The PDK used here is IHP SG13G2 with a modified .lib file: the timing, capacitance and power values were changed, while the .lef, .gds and wire RC files are unchanged. All results below are for the modified .lib, and differ from what the original PDK gives.

<file path="src/rtl/pll_reset_sequencer_pkg.sv">
`default_nettype none
// ============================================================================
// Module      : pll_reset_sequencer_pkg
// Description : Shared PLL reset-sequencer definitions. These are the FSM
//               state encodings, the synchronizer depth and the counter-width
//               helper.
// Revision    : 1.0 - initial release
// ============================================================================
package pll_reset_sequencer_pkg;

    typedef enum logic [1:0] {
        ST_WAIT_LOCK = 2'd0,
        ST_STABILIZE = 2'd1,
        ST_HOLD      = 2'd2,
        ST_RUN       = 2'd3
    } pll_state_e;

    localparam int unsigned c_sync_stages = 2;

    // The extra bit leaves headroom so a terminal count never wraps.
    function automatic int unsigned cnt_width(input int unsigned a,
                                              input int unsigned b,
                                              input int unsigned c);
        int unsigned m;
        m = a;
        if (b > m) m = b;
        if (c > m) m = c;
        return $clog2(m) + 1;
    endfunction

endpackage
`default_nettype wire

</file>
<file path="src/rtl/sync_2ff.sv">
`default_nettype none
// ============================================================================
// Module      : sync_2ff
// Description : Flop-chain synchronizer that brings an asynchronous level into
//               the clk domain. It clears on a synchronous reset.
// Revision    : 1.0 - initial release
// ============================================================================
module sync_2ff
    import pll_reset_sequencer_pkg::*;
#(
    parameter int unsigned STAGES = c_sync_stages
) (
    input  logic clk,
    input  logic reset,
    input  logic din,
    output logic dout
);

    logic [STAGES-1:0] r_sync;

    always_ff @(posedge clk) begin
        if (reset) begin
            r_sync <= '0;
        end else begin
            r_sync <= {r_sync[STAGES-2:0], din};
        end
    end

    assign dout = r_sync[STAGES-1];

endmodule
`default_nettype wire

</file>
<file path="src/rtl/pll_reset_sequencer.sv">
`default_nettype none
// ============================================================================
// Module      : pll_reset_sequencer
// Description : Sequences the core reset from the PLL lock flag and a user
//               reset request. Define PLL_RST_DEBOUNCE_EN to debounce rst_req.
// Revision    : 1.0 - initial release
// ============================================================================
module pll_reset_sequencer
    import pll_reset_sequencer_pkg::*;
#(
    parameter int unsigned LOCK_STABLE_CYCLES = 1024,
    parameter int unsigned RST_HOLD_CYCLES    = 16,
    parameter int unsigned DEBOUNCE_CYCLES    = 65536
) (
    input  logic       clk,
    input  logic       reset,
    input  logic       pll_locked,
    input  logic       rst_req,
    output logic       sys_rst,
    output logic       sys_ready,
    output logic       lock_lost,
    output logic [1:0] state
);

    localparam int unsigned c_cnt_w = cnt_width(LOCK_STABLE_CYCLES, RST_HOLD_CYCLES, DEBOUNCE_CYCLES);
    localparam logic [c_cnt_w-1:0] c_lock_last = c_cnt_w'(LOCK_STABLE_CYCLES - 1);
    localparam logic [c_cnt_w-1:0] c_hold_last = c_cnt_w'(RST_HOLD_CYCLES - 1);

    logic               w_lock_s;
    logic               w_req_s;
    logic               w_req_q;
    logic               w_lock_loss;
    pll_state_e         r_state;
    pll_state_e         w_next_state;
    logic [c_cnt_w-1:0] r_cnt;
    logic [c_cnt_w-1:0] w_next_cnt;
    logic               r_lost_evt;

    sync_2ff u_sync_lock (
        .clk   (clk),
        .reset (reset),
        .din   (pll_locked),
        .dout  (w_lock_s)
    );

    sync_2ff u_sync_req (
        .clk   (clk),
        .reset (reset),
        .din   (rst_req),
        .dout  (w_req_s)
    );

`ifdef PLL_RST_DEBOUNCE_EN
    localparam logic [c_cnt_w-1:0] c_deb_last = c_cnt_w'(DEBOUNCE_CYCLES - 1);

    logic [c_cnt_w-1:0] r_deb_cnt;
    logic               r_deb_done;

    // The done flag makes one long press a single event until req_s drops.
    always_ff @(posedge clk) begin
        if (reset || !w_req_s) begin
            r_deb_cnt  <= '0;
            r_deb_done <= 1'b0;
        end else if (!r_deb_done) begin
            if (r_deb_cnt == c_deb_last) begin
                r_deb_done <= 1'b1;
            end else begin
                r_deb_cnt <= r_deb_cnt + 1'b1;
            end
        end
    end

    assign w_req_q = w_req_s && !r_deb_done && (r_deb_cnt == c_deb_last);
`else
    logic r_req_d;

    always_ff @(posedge clk) begin
        if (reset) begin
            r_req_d <= 1'b0;
        end else begin
            r_req_d <= w_req_s;
        end
    end

    assign w_req_q = w_req_s && !r_req_d;
`endif

    always_ff @(posedge clk) begin
        if (reset) begin
            r_state    <= ST_WAIT_LOCK;
            r_cnt      <= '0;
            r_lost_evt <= 1'b0;
            sys_rst    <= 1'b1;
            sys_ready  <= 1'b0;
            lock_lost  <= 1'b0;
        end else begin
            r_state    <= w_next_state;
            r_cnt      <= w_next_cnt;
            r_lost_evt <= w_lock_loss;
            // Outputs follow the registered state, which keeps inputs off them.
            sys_rst    <= (r_state != ST_RUN);
            sys_ready  <= (r_state == ST_RUN);
            lock_lost  <= r_lost_evt;
        end
    end

    // Lock loss is tested first in every state so it beats a request.
    always_comb begin
        w_next_state = r_state;
        w_next_cnt   = r_cnt;
        w_lock_loss  = 1'b0;
        case (r_state)
            ST_WAIT_LOCK: begin
                if (w_lock_s) begin
                    w_next_state = ST_STABILIZE;
                    w_next_cnt   = '0;
                end
            end
            ST_STABILIZE: begin
                if (!w_lock_s) begin
                    w_next_state = ST_WAIT_LOCK;
                    w_next_cnt   = '0;
                end else if (r_cnt == c_lock_last) begin
                    w_next_state = ST_HOLD;
                    w_next_cnt   = '0;
                end else begin
                    w_next_cnt = r_cnt + 1'b1;
                end
            end
            ST_HOLD: begin
                if (!w_lock_s) begin
                    w_next_state = ST_WAIT_LOCK;
                    w_next_cnt   = '0;
                    w_lock_loss  = 1'b1;
                end else if (w_req_q) begin
                    w_next_cnt = '0;
                end else if (r_cnt == c_hold_last) begin
                    w_next_state = ST_RUN;
                    w_next_cnt   = '0;
                end else begin
                    w_next_cnt = r_cnt + 1'b1;
                end
            end
            ST_RUN: begin
                if (!w_lock_s) begin
                    w_next_state = ST_WAIT_LOCK;
                    w_next_cnt   = '0;
                    w_lock_loss  = 1'b1;
                end else if (w_req_q) begin
                    w_next_state = ST_HOLD;
                    w_next_cnt   = '0;
                end
            end
            default: begin
                w_next_state = ST_WAIT_LOCK;
                w_next_cnt   = '0;
            end
        endcase
    end

    assign state = r_state;

endmodule
`default_nettype wire
</file>
<file path="config.mk">
export PLATFORM = ihp-sg13g2
export DESIGN_NAME = pll_reset_sequencer
export DESIGN_NICKNAME = d
export VERILOG_FILES = /design/src/rtl/pll_reset_sequencer_pkg.sv /design/src/rtl/sync_2ff.sv /design/src/rtl/pll_reset_sequencer.sv
export SDC_FILE = /design/constraint.sdc
export NUM_CORES = 1
export LEC_CHECK = 0
export BUFFER_PORTS_ARGS = -buffer_cell sg13g2_buf_2
export CAP_MARGIN = 10
export CORE_ASPECT_RATIO = 0.9
export CORE_MARGIN = 18
export CORE_UTILIZATION = 59
export CTS_CLUSTER_DIAMETER = 120
export DETAILED_ROUTE_END_ITERATION = 12
export HOLD_SLACK_MARGIN = 0.12
export LIB_FILES = /design/modified/sg13g2_stdcell_typ_1p20V_25C.lib
export PLACE_DENSITY = 0.81
export SLEW_MARGIN = 15
export SYNTH_ARGS = -nofsm -noshare
export SYNTH_HDL_FRONTEND = slang
export SYNTH_HIERARCHICAL = 1
export SYNTH_SLANG_ARGS = --single-unit
</file>
<file path="constraint.sdc">
create_clock -name clk -period 2.25 [get_ports clk]
set_input_delay 0.1125 -clock clk [delete_from_list [all_inputs] [get_ports clk]]
set_output_delay 0.1125 -clock clk [all_outputs]
set_load 0.01 [all_outputs]
</file>
<file path="ihp-sg13g2_excerpts/config.mk">
# Some lines of ihp-sg13g2/config.mk
# The design's config.mk overrides what is set with ?=.
export DONT_USE_CELLS += \
sg13g2_lgcp_1 \
sg13g2_sighold \
sg13g2_slgcp_1 \
sg13g2_dfrbp_2
export MIN_ROUTING_LAYER    ?= Metal2
export MAX_ROUTING_LAYER    ?= Metal5
</file>
<file path="ihp-sg13g2_excerpts/tech.lef">
# Some lines of ihp-sg13g2/lef/sg13g2_tech.lef
LAYER Metal1
  TYPE ROUTING ;
  DIRECTION HORIZONTAL ;
  PITCH 0.42 ;
  WIDTH 0.16 ;
END Metal1
LAYER Metal2
  TYPE ROUTING ;
  DIRECTION VERTICAL ;
  PITCH 0.48 ;
  WIDTH 0.20 ;
END Metal2
LAYER Metal3
  TYPE ROUTING ;
  DIRECTION HORIZONTAL ;
  PITCH 0.42 ;
  WIDTH 0.20 ;
END Metal3
LAYER Metal4
  TYPE ROUTING ;
  DIRECTION VERTICAL ;
  PITCH 0.48 ;
  WIDTH 0.20 ;
END Metal4
LAYER Metal5
  TYPE ROUTING ;
  DIRECTION HORIZONTAL ;
  PITCH 0.42 ;
  WIDTH 0.20 ;
END Metal5
# Some lines of ihp-sg13g2/lef/sg13g2_stdcell.lef
SITE CoreSite
  CLASS CORE ;
  SIZE 0.48 BY 3.78 ;
END CoreSite
</file>
<file path="ihp-sg13g2_excerpts/setRC.tcl">
# Some lines of ihp-sg13g2/setRC.tcl
# Resistance in kohm and capacitance in pF, per um of wire. Final timing uses extracted values instead.
set_layer_rc -layer Metal2 -resistance 2.53519E-03 -capacitance 1.69121E-04
set_layer_rc -layer Metal3 -resistance 1.54329E-03 -capacitance 1.82832E-04
set_layer_rc -layer Metal4 -resistance 6.31424E-04 -capacitance 1.66454E-04
set_layer_rc -layer Metal5 -resistance 6.84051E-04 -capacitance 8.57431E-05
set_wire_rc -signal -resistance 2.07259E-03 -capacitance 1.73072E-04
set_wire_rc -clock -resistance 2.48603E-03 -capacitance 1.44812E-04
</file>
<file path="ihp-sg13g2_excerpts/modified/cells.lib">
/* modified .lib (not the original values) */
/* An excerpt, not the whole library; the values are the modified ones that the flow read. It holds,
   for a selection of cell families, the type with the most total area after synthesis. It also
   covers part of the worst setup path after synthesis. Delay tables are given for some arcs of that
   path, cut to the rows and columns near its slews and loads. The other tables are samples, cut to
   their first index points. Other cells, attributes and tables are omitted. */
/* /design/modified/sg13g2_stdcell_typ_1p20V_25C.lib (modified) */
library (sg13g2_stdcell_typ_1p20V_25C) {
  delay_model : table_lookup;
  capacitive_load_unit (1,pf);
  leakage_power_unit : "1pW";
  time_unit : "1ns";
  voltage_unit : "1V";
  input_threshold_pct_fall : 50;
  input_threshold_pct_rise : 50;
  nom_voltage : 1.2;
  output_threshold_pct_fall : 50;
  output_threshold_pct_rise : 50;
  slew_lower_threshold_pct_fall : 20;
  slew_lower_threshold_pct_rise : 20;
  slew_upper_threshold_pct_fall : 80;
  slew_upper_threshold_pct_rise : 80;
  power_lut_template (POWER_7x7ds1) {
    variable_1 : input_transition_time;
    variable_2 : total_output_net_capacitance;
  }
  lu_table_template (TIMING_DELAY_7x7ds1) {
    variable_1 : input_net_transition;
    variable_2 : total_output_net_capacitance;
  }
  power_lut_template (passive_POWER_7x1ds1) {
    variable_1 : input_transition_time;
  }
  cell (sg13g2_a21oi_1) {
    area : 9.072;
    cell_leakage_power : 117.911;
    pin (Y) {
      direction : "output";
      function : "!((A1*A2)+B1)";
      timing () {
        related_pin : "A2";
        timing_sense : negative_unate;
        timing_type : combinational;
        cell_rise (TIMING_DELAY_7x7ds1) {
          index_1 ("0.0186, 0.0966");
          index_2 ("0.001, 0.0234");
          values ( \
            "0.0560444, 0.19018", \
            "0.084787, 0.22403" \
          );
        }
      }
    }
    pin (A1) {
      direction : "input";
      capacitance : 0.00437018;
    }
    pin (A2) {
      direction : "input";
      capacitance : 0.00442176;
    }
    pin (B1) {
      direction : "input";
      capacitance : 0.00417352;
    }
  }
  cell (sg13g2_and3_1) {
    area : 12.7008;
    cell_leakage_power : 85.064;
    pin (X) {
      direction : "output";
      function : "(A*B*C)";
      timing () {
        related_pin : "A";
        timing_sense : positive_unate;
        timing_type : combinational;
        cell_rise (TIMING_DELAY_7x7ds1) {
          index_1 ("0.0186, 0.0966");
          index_2 ("0.001, 0.0234, 0.039");
          values ( \
            "0.0970924, 0.178749, 0.226229", \
            "0.131436, 0.213643, 0.261435" \
          );
        }
      }
    }
    pin (A) {
      direction : "input";
      capacitance : 0.00355001;
    }
    pin (B) {
      direction : "input";
      capacitance : 0.00352017;
    }
    pin (C) {
      direction : "input";
      capacitance : 0.00353147;
    }
  }
  cell (sg13g2_buf_1) {
    area : 7.2576;
    cell_leakage_power : 120.246;
    pin (X) {
      direction : "output";
      function : "A";
      timing () {
        related_pin : "A";
        timing_sense : positive_unate;
        timing_type : combinational;
        cell_rise (TIMING_DELAY_7x7ds1) {
          index_1 ("0.0186, 0.0966");
          index_2 ("0.001, 0.0234");
          values ( \
            "0.0675932, 0.156828", \
            "0.112845, 0.20295" \
          );
        }
      }
    }
    pin (A) {
      direction : "input";
      capacitance : 0.00301031;
    }
  }
  cell (sg13g2_dfrbpq_1) {
    area : 48.9888;
    cell_leakage_power : 510.516;
    pin (Q) {
      direction : "output";
      function : "IQ";
      timing () {
        related_pin : "CLK";
        timing_sense : non_unate;
        timing_type : rising_edge;
        cell_rise (TIMING_DELAY_7x7ds1) {
          index_1 ("0.0186, 0.0966");
          index_2 ("0.0234, 0.039");
          values ( \
            "0.208263, 0.24898", \
            "0.24412, 0.284946" \
          );
        }
      }
    }
    pin (CLK) {
      direction : "input";
      capacitance : 0.00396064;
      internal_power () {
        rise_power (passive_POWER_7x1ds1) {
          index_1 ("0.0186, 0.0966");
          values ( \
            "0.013919, 0.0134322" \
          );
        }
      }
    }
    pin (D) {
      direction : "input";
      capacitance : 0.00203006;
    }
    pin (RESET_B) {
      direction : "input";
      capacitance : 0.00727392;
    }
    ff (IQ,IQN) {
      clear : "RESET_B'";
      clocked_on : "CLK";
      next_state : "D";
    }
  }
  cell (sg13g2_inv_1) {
    area : 5.4432;
    cell_leakage_power : 46.6224;
    pin (Y) {
      direction : "output";
      function : "!(A)";
      timing () {
        related_pin : "A";
        timing_sense : negative_unate;
        timing_type : combinational;
        cell_rise (TIMING_DELAY_7x7ds1) {
          index_1 ("0.0186, 0.0966, 0.174");
          index_2 ("0.001, 0.0234, 0.039");
          values ( \
            "0.0281736, 0.116309, 0.175548", \
            "0.0545718, 0.174509, 0.236109", \
            "0.0677592, 0.220611, 0.289395" \
          );
        }
      }
    }
    pin (A) {
      direction : "input";
      capacitance : 0.00352696;
    }
  }
  cell (sg13g2_nand3_1) {
    area : 9.072;
    cell_leakage_power : 87.1848;
    pin (Y) {
      direction : "output";
      function : "!(A*B*C)";
      timing () {
        related_pin : "B";
        timing_sense : negative_unate;
        timing_type : combinational;
        cell_fall (TIMING_DELAY_7x7ds1) {
          index_1 ("0.0966, 0.174");
          index_2 ("0.001, 0.0234, 0.039");
          values ( \
            "0.102298, 0.287754, 0.40833", \
            "0.124404, 0.328448, 0.45113" \
          );
        }
      }
    }
    pin (A) {
      direction : "input";
      capacitance : 0.00311015;
    }
    pin (B) {
      direction : "input";
      capacitance : 0.00325025;
    }
    pin (C) {
      direction : "input";
      capacitance : 0.0032175;
    }
  }
  cell (sg13g2_nor2_1) {
    area : 7.2576;
    cell_leakage_power : 49.7541;
    pin (Y) {
      direction : "output";
      function : "!(A+B)";
      internal_power () {
        related_pin : "B";
        rise_power (POWER_7x7ds1) {
          index_1 ("0.0186, 0.0966, 0.174");
          index_2 ("0.001, 0.0234");
          values ( \
            "0.00289849, 0.00344062", \
            "0.00279025, 0.00311195", \
            "0.0029902, 0.00308325" \
          );
        }
      }
    }
    pin (A) {
      direction : "input";
      capacitance : 0.00422655;
    }
    pin (B) {
      direction : "input";
      capacitance : 0.00405749;
    }
  }
  cell (sg13g2_nor4_2) {
    area : 21.7728;
    pin (Y) {
      direction : "output";
      function : "!(A+B+C+D)";
      timing () {
        related_pin : "B";
        timing_sense : negative_unate;
        timing_type : combinational;
        cell_rise (TIMING_DELAY_7x7ds1) {
          index_1 ("0.174, 0.3294");
          index_2 ("0.001, 0.0468");
          values ( \
            "0.133456, 0.386228", \
            "0.153931, 0.422466" \
          );
        }
      }
    }
    pin (A) {
      direction : "input";
      capacitance : 0.00800484;
    }
    pin (B) {
      direction : "input";
      capacitance : 0.00794685;
    }
    pin (C) {
      direction : "input";
      capacitance : 0.00788416;
    }
    pin (D) {
      direction : "input";
      capacitance : 0.00769222;
    }
  }
  cell (sg13g2_o21ai_1) {
    area : 9.072;
    cell_leakage_power : 110.177;
    pin (Y) {
      direction : "output";
      function : "!((A1+A2)*B1)";
      timing () {
        related_pin : "A1";
        timing_sense : negative_unate;
        timing_type : combinational;
        cell_rise (TIMING_DELAY_7x7ds1) {
          index_1 ("0.0186, 0.0966, 0.174");
          index_2 ("0.001, 0.0234");
          values ( \
            "0.108952, 0.364512", \
            "0.155418, 0.417332", \
            "0.185631, 0.462537" \
          );
        }
      }
    }
    pin (A1) {
      direction : "input";
      capacitance : 0.0034727;
    }
    pin (A2) {
      direction : "input";
      capacitance : 0.00344082;
    }
    pin (B1) {
      direction : "input";
      capacitance : 0.00330592;
    }
  }
  cell (sg13g2_or3_1) {
    area : 12.7008;
    pin (X) {
      direction : "output";
      function : "(A+B+C)";
      timing () {
        related_pin : "B";
        timing_sense : positive_unate;
        timing_type : combinational;
        cell_fall (TIMING_DELAY_7x7ds1) {
          index_1 ("0.174, 0.3294");
          index_2 ("0.001, 0.0234");
          values ( \
            "0.255123, 0.365769", \
            "0.30117, 0.416606" \
          );
        }
      }
    }
    pin (A) {
      direction : "input";
      capacitance : 0.00358004;
    }
    pin (B) {
      direction : "input";
      capacitance : 0.00348813;
    }
    pin (C) {
      direction : "input";
      capacitance : 0.00331625;
    }
  }
  cell (sg13g2_or4_1) {
    area : 14.5152;
    cell_leakage_power : 93.0817;
    pin (X) {
      direction : "output";
      function : "(A+B+C+D)";
    }
    pin (A) {
      direction : "input";
      capacitance : 0.00357123;
    }
    pin (B) {
      direction : "input";
      capacitance : 0.00344607;
    }
    pin (C) {
      direction : "input";
      capacitance : 0.00340086;
    }
    pin (D) {
      direction : "input";
      capacitance : 0.00328756;
    }
  }
  cell (sg13g2_tiehi) {
    area : 7.2576;
    cell_leakage_power : 65.6147;
    pin (L_HI) {
      direction : "output";
      function : "1";
    }
  }
  cell (sg13g2_xor2_1) {
    area : 14.5152;
    cell_leakage_power : 171.88;
    pin (X) {
      direction : "output";
      function : "(A^B)";
      timing () {
        related_pin : "A";
        timing_sense : non_unate;
        timing_type : combinational;
        cell_rise (TIMING_DELAY_7x7ds1) {
          index_1 ("0.0186, 0.0966, 0.174");
          index_2 ("0.001, 0.0234, 0.039");
          values ( \
            "0.0698842, 0.226894, 0.334429", \
            "0.103934, 0.266283, 0.374168", \
            "0.124771, 0.29944, 0.408228" \
          );
        }
      }
      internal_power () {
        related_pin : "B";
        rise_power (POWER_7x7ds1) {
          index_1 ("0.0186, 0.0966, 0.174");
          index_2 ("0.001, 0.0234");
          values ( \
            "0.0141009, 0.0132701", \
            "0.0127181, 0.0126079", \
            "0.0124092, 0.0124513" \
          );
        }
      }
    }
    pin (A) {
      direction : "input";
      capacitance : 0.00568782;
    }
    pin (B) {
      direction : "input";
      capacitance : 0.00508425;
    }
  }
}
</file>
The following results are with the modified .lib, not the original.
* Yosys cells after proc, flatten, opt, wreduce, memory -nomap -nowiden
Cells that the tools add are included.
** Operators by class
- Add/sub/neg operators :: 1
- $mul :: 0
- Div/mod/pow operators :: 0
- Order comparisons :: 0
- Equality and inequality tests :: 11
- Shifts and indexed selects :: 0
- Multiplexer cells :: 19
- Bitwise logic cells :: 1
- Reductions and logical operators :: 7
** Operators by type and width (count)
- 17-bit 2-to-1 mux :: 8
- 17-bit one-hot mux with 4 select lines :: 1
- 17-bit by 1-bit adder with 17-bit output (second input constant) :: 1
- 17-bit by 10-bit equality test with 1-bit output (second input constant) :: 1
- 17-bit by 4-bit equality test with 1-bit output (second input constant) :: 1
- 2-bit 2-to-1 mux :: 8
- 3-bit != test (second input constant) :: 4
- 2-bit one-hot mux with 4 select lines :: 1
- 5-bit AND reduction :: 1
- 2-bit equality test (second input constant) :: 2
- 2-bit OR reduction :: 2
- 2-bit by 1-bit equality test with 1-bit output (second input constant) :: 1
- 2-bit logical NOT :: 1
- 2-bit by 1-bit != test with 1-bit output (second input constant) :: 1
- 2-bit != test (second input constant) :: 1
- 2-bit AND reduction :: 1
- 1-bit logical AND :: 1
- 1-bit logical NOT :: 1
- 1-bit 2-to-1 mux :: 1
- 1-bit NOT :: 1
** Storage, ports and cells
- Register bits :: 28
- Latch bits :: 0
- RAM bits :: 0
- Memory bits (read-only) :: 0
- Input port bits :: 4
- Output and inout port bits :: 5
- Logic and storage cells :: 48
- Memories :: 0

* Longest topological paths before layout
- Word-level depth :: 5
- Gate-level depth with buffers :: 7
- Depth with buffers taken out :: 5

* By module
Netlist, hierarchy kept.
** By module, submodules not included
- pll_reset_sequencer :: times used 1, cells each 148, area an instance 2345.9 sq um, sequential area each 1175.7 sq um
- sync_2ff :: times used 2, cells each 5, area an instance 123.4 sq um, sequential area each 98.0 sq um

* Least setup slack after synthesis
No wires, ideal clock.
- Kind :: reg-to-reg
- From :: register r_cnt[0]
- To :: register r_cnt[16]
- Setup time :: 120 ps
- Data arrival time :: 1457 ps
- Data required time :: 2130 ps
- Setup slack :: 673 ps
- Cell stages (with the launch flop) :: 6
- Path buffers :: 0
- Clock period less this slack :: 1577 ps
- Cell sequence :: dfrbpq_1 nand3_1 nor4_2 nand4_1 or3_1 a21oi_1
** Between the ends
- Longest elaborated chain between the ends :: 5
- Elaborated cells between the ends (all ways) :: 9
- Classes of those cells :: 1 x add/sub; 2 x eq/ne; 6 x mux
** Ends and longest elaborated chain
- start: declaration :: line pll_reset_sequencer.sv:35 : logic [c_cnt_w-1:0] r_cnt;
- start signal: assignment :: line pll_reset_sequencer.sv:98 : r_cnt <= w_next_cnt;
- 17-bit by 1-bit adder with 17-bit output or 17-bit by 4-bit equality test with 1-bit output (tied branches) :: line pll_reset_sequencer.sv:127, pll_reset_sequencer.sv:141, pll_reset_sequencer.sv:137
- 17-bit 2-to-1 mux :: line pll_reset_sequencer.sv:137 : end else if (r_cnt == c_hold_last) begin
- 17-bit 2-to-1 mux :: line pll_reset_sequencer.sv:135 : end else if (w_req_q) begin
- 17-bit 2-to-1 mux :: line pll_reset_sequencer.sv:131 : if (!w_lock_s) begin
- 17-bit one-hot mux with 4 select lines (*) :: line pll_reset_sequencer.sv:112 : case (r_state)
Mark *: on every way between the ends. The rest lies on a longest branch, timed or not.
A chain may end at the register's enable or synchronous reset.

* Worst setup path after layout
- From :: register u_sync_lock.r_sync[1]
- To :: register r_cnt[8]
** Between the ends
- Longest elaborated chain between the ends :: 2
- Elaborated cells between the ends (all ways) :: 7
- Classes of those cells :: 2 x eq/ne; 4 x mux; 1 x reduce/logical
** Ends and longest elaborated chain
- start: declaration :: line sync_2ff.sv:19 : logic [STAGES-1:0] r_sync;
- start signal: assignment :: line sync_2ff.sv:25 : r_sync <= {r_sync[STAGES-2:0], din};
- 17-bit 2-to-1 mux, or another cell as far along :: line pll_reset_sequencer.sv:145 : if (!w_lock_s) begin
- 17-bit one-hot mux with 4 select lines or 2-bit AND reduction (tied branches)
Several ways; a longest one is shown, not always the timed one.

* The excerpt's cells in the synthesized netlist
** Cells by type
- dfrbpq_1 :: count 28, area 1371.7 sq um
- xor2_1 :: count 12, area 174.2 sq um
- nor2_1 :: count 18, area 130.6 sq um
- nand3_1 :: count 13, area 117.9 sq um
- o21ai_1 :: count 7, area 63.5 sq um
- a21oi_1 :: count 5, area 45.4 sq um
- inv_1 :: count 8, area 43.5 sq um
- and3_1 :: count 3, area 38.1 sq um
- buf_1 :: count 4, area 29.0 sq um
- nor4_2 :: count 1, area 21.8 sq um
- tiehi :: count 3, area 21.8 sq um
- or4_1 :: count 1, area 14.5 sq um
- or3_1 :: count 1, area 12.7 sq um
- types not in the excerpt (11) :: count 54, area 507.9 sq um
- total :: count 158, area 2592.7 sq um

* Slew, load and delay along the worst setup path after synthesis
No wires, ideal clock.
** Start of the path
- Kind :: reg-to-reg
- Launch clock arrival :: 0.0000 ns
** Arc by arc
- dfrbpq_1 :: timing arc CLK to Q, transitions rise to rise, slew at the input 0.0000 ns, fanout 8, load 0.0255 pF, cell delay 0.2051 ns
- nand3_1 :: timing arc B to Y, transitions rise to fall, slew at the input 0.1047 ns, fanout 3, load 0.0165 pF, cell delay 0.2341 ns
- nor4_2 :: timing arc B to Y, transitions fall to rise, slew at the input 0.2078 ns, fanout 9, load 0.0314 pF, cell delay 0.3077 ns
- nand4_1 :: timing arc C to Y, transitions rise to fall, slew at the input 0.2976 ns, fanout 4, load 0.0135 pF, cell delay 0.3347 ns
- or3_1 :: timing arc B to X, transitions fall to fall, slew at the input 0.2610 ns, fanout 1, load 0.0044 pF, cell delay 0.2979 ns
- a21oi_1 :: timing arc A2 to Y, transitions fall to rise, slew at the input 0.0612 ns, fanout 1, load 0.0020 pF, cell delay 0.0780 ns
** At the end point
- Data arrival time :: 1.4574 ns
- Data required time :: 2.1302 ns
- Setup slack :: 0.6727 ns

The following results are with the modified .lib, not the original.
==> results.tsv <==
metric	value	unit
via_per_inst	5.71	
chipHeight	98.9	um
yosysWarnings	5	
whs	255	ps
dr.pass1.iters	4	
wl_per_cell	19.2	um
seq_area_frac_synth	52.9	%
clk_latency	300	ps
grt_max_degree	9	
gp_congestion	0.457	
routed_wl	3910	um
core_area	4210	sq um
clock_skew	2.73	ps
setup_viol	0	
p_per_area	385	nW/um^2
switchingPower	0.157	mW
synth_area_leaders	dfrbpq_1 (53%), xor2_1 (6.7%), nor2_1 (5.0%)	
ctsResizeCount	0	
path_clk_slew	80	ps
maxSlewViolCount	0	
fin_util	71.7	%
rsz0062_at_grt	false	
p_comb_share	5.1	%
h-tree-depth	2	
setup.worst_path.start	u_sync_lock/r_sync[1]	
required	2440	ps
placed_cells	193	
max_cap_violations	0	
path_class	reg2reg	
die_w	106	um
status	finished clean	
initial_core_util	61.6	%
tightest_slew	415	ps
area_growth	16.4	%
hold_viol	0	
drt-initial-drc-count	71	
startpoint_type	flip-flop	
layout_setup_ws	489	ps
slowest_delay	330	ps
max_slew_margin	83.4	%
worst_path_max_delay_cell	buf_1	
grt.total_usage	6.02	%
power.leakage	91.2	nW
ys_seq_elements	28	
postPlaceCellArea	2860	sq um
place_ws	576	ps
cell_internal_pwr	1.01	mW
grt_pass1_vias	1125	
critPathCaptureType	flip-flop	
cts.sinks	28	
drc	0	
grt-ovfl-total	0	
antenna_found_initial	0	
pwr-share-clk	21.9	%
r2r_start	u_sync_lock/r_sync[1]	
p_seq_share	73.0	%
netlist_area	2590	sq um
port_buffers	8	
crit_path_max_fanout	8	
drv_fanout	0	
cts_tree	built	
path_cells	buf_2 -> inv_1 -> a22oi_1 -> buf_1 -> nand4_1 -> xor2_1 -> nor2_1	
period_share	78.3	%
power.share.switching	13.5	%
rows	16	
antenna_cells	0	
finalNonFillerCells	203	
hp-start	r_lost_evt	
numCtsBuffers	5	
max_freq	568	MHz
fin_area	3020	sq um
worstPathArrival	1950	ps
synth_cells	158	
cts.path.max_buffers	2	
drtAntennaViolNets	0	
synth.avg_cell_area	16.4	sq um
hold_path_class	reg2reg	
peakVddDrop	14.3	mV
boundaryPins	9	
taps	0	
total_power	1.16	mW
die_area	10500	sq um
synth_top_area_share	52.9	%
ys_types	24	
synth_area_leader_cell	dfrbpq_1	
num_vias	1159	
grt_pass1_wl	6750	um
tns	0	ps
cts-root-buf	buf_4	
nNetsFinal	209	
post-route-min-period	1760	ps
dpl.hpwl	2850	um
drive_above_1_share	7.88	%
synth_flop_cell	dfrbpq_1	
-- cells by family after synthesis --
group | count (synthesis) | share of synthesized area (%)
AND/OR/NAND/NOR | 86 | 30.4
flip-flops | 28 | 52.9
AO/OA/AOI/OAI | 15 | 5.45
XOR/XNOR | 13 | 7.28
buffers and inverters | 13 | 3.15
other | 3 | 0.840
-- power by group through the flow --
stage,combinational [mW],clock (mW),sequential [mW]
floorplan,0.0386,0,0.865
global placement,0.0479,0,0.866
detailed placement,0.0493,0,0.866
CTS,0.0575,0.265,0.847
global route,0.0649,0.284,0.846
finish,0.0590,0.255,0.848
-- cell type report --
type                       count  area, sq um
tie                           28          203
timing repair buffer          20          209
fill                         203         1190
multi-input combinational    114         1120
sequential                    28         1370
clock buffer                   5         72.6
inverter                       8         43.5
-- layer usage --
| metal | share of wire, % | track usage (%) | wire length, um | vias up |
|---|---|---|---|---|
| Metal5 | 0 | 0 | 0 | - |
| Metal4 | 4.1 | 0 | 159 | 0 |
| Metal3 | 38 | 7.67 | 1470 | 40 |
| Metal2 | 58 | 17.8 | 2280 | 499 |
| Metal1 | - | - | - | 620 |
-- sequential cells by signal, summed over array words and instances (netlist names) --
name                flops
u_sync_req/r_sync       2
r_lost_evt              1
sys_rst                 1
r_req_d                 1
lock_lost               1
r_cnt                  17
state                   2
sys_ready               1
u_sync_lock/r_sync      2
-- placed cells by master (no fill, tap or decap), drive strengths merged, types with 2 or more instances in the layout --
| cell | Yosys | layout |
|---|---|---|
| dfrbpq | 28 | 28 |
| tiehi | 3 | 28 |
| buf | 5 | 20 |
| nor2 | 18 | 18 |
| nand3 | 13 | 13 |
| nor2b | 13 | 13 |
| xor2 | 12 | 12 |
| nand2 | 12 | 12 |
| nand4 | 10 | 10 |
| inv | 8 | 8 |
| o21ai | 7 | 7 |
| nand2b | 5 | 5 |
| a21oi | 5 | 5 |
| dlygate4sd3 | 0 | 5 |
| nor3 | 4 | 4 |
| and3 | 3 | 3 |
| a22oi | 3 | 3 |
| nor4 | 3 | 3 |
| nand3b | 2 | 2 |
-- path summary, 6_finish.rpt --
path                to  cells past startpoint  slack [ps]
max           r_cnt[8]                      7         490
min          lock_lost                      1         260
max reg2reg   r_cnt[8]                      7         490
min reg2reg  lock_lost                      1         260
-- timing repair --
action                                  4_1_cts  5_1_grt
setup buffers                                 0        0
hold buffers                                  5        0
endpoints found under the hold margin         3        0
endpoints found under the setup margin        0        0
-- synthesized netlist by cell type, types with 2 or more instances --
library cell	n
a21oi_1	5
a22oi_1	3
and3_1	3
buf_1	4
dfrbpq_1	28
inv_1	8
nand2_1	12
nand2b_1	5
nand3_1	13
nand3b_1	2
nand4_1	10
nor2_1	18
nor2b_1	13
nor3_1	4
nor4_1	2
o21ai_1	7
tiehi	3
xor2_1	12
-- critical path, delay by kind of cell, from the launching register on --
| family | cells | cell delay (ps) |
|---|---|---|
| buffers and inverters | 3 | 600 |
| and+or+nand+nor | 2 | 310 |
| AOI/OAI and AO/OA | 1 | 290 |
| DFF | 1 | 280 |
| xor gates and xnor gates | 1 | 180 |
Note: power is estimated with default switching activity, not from simulation.
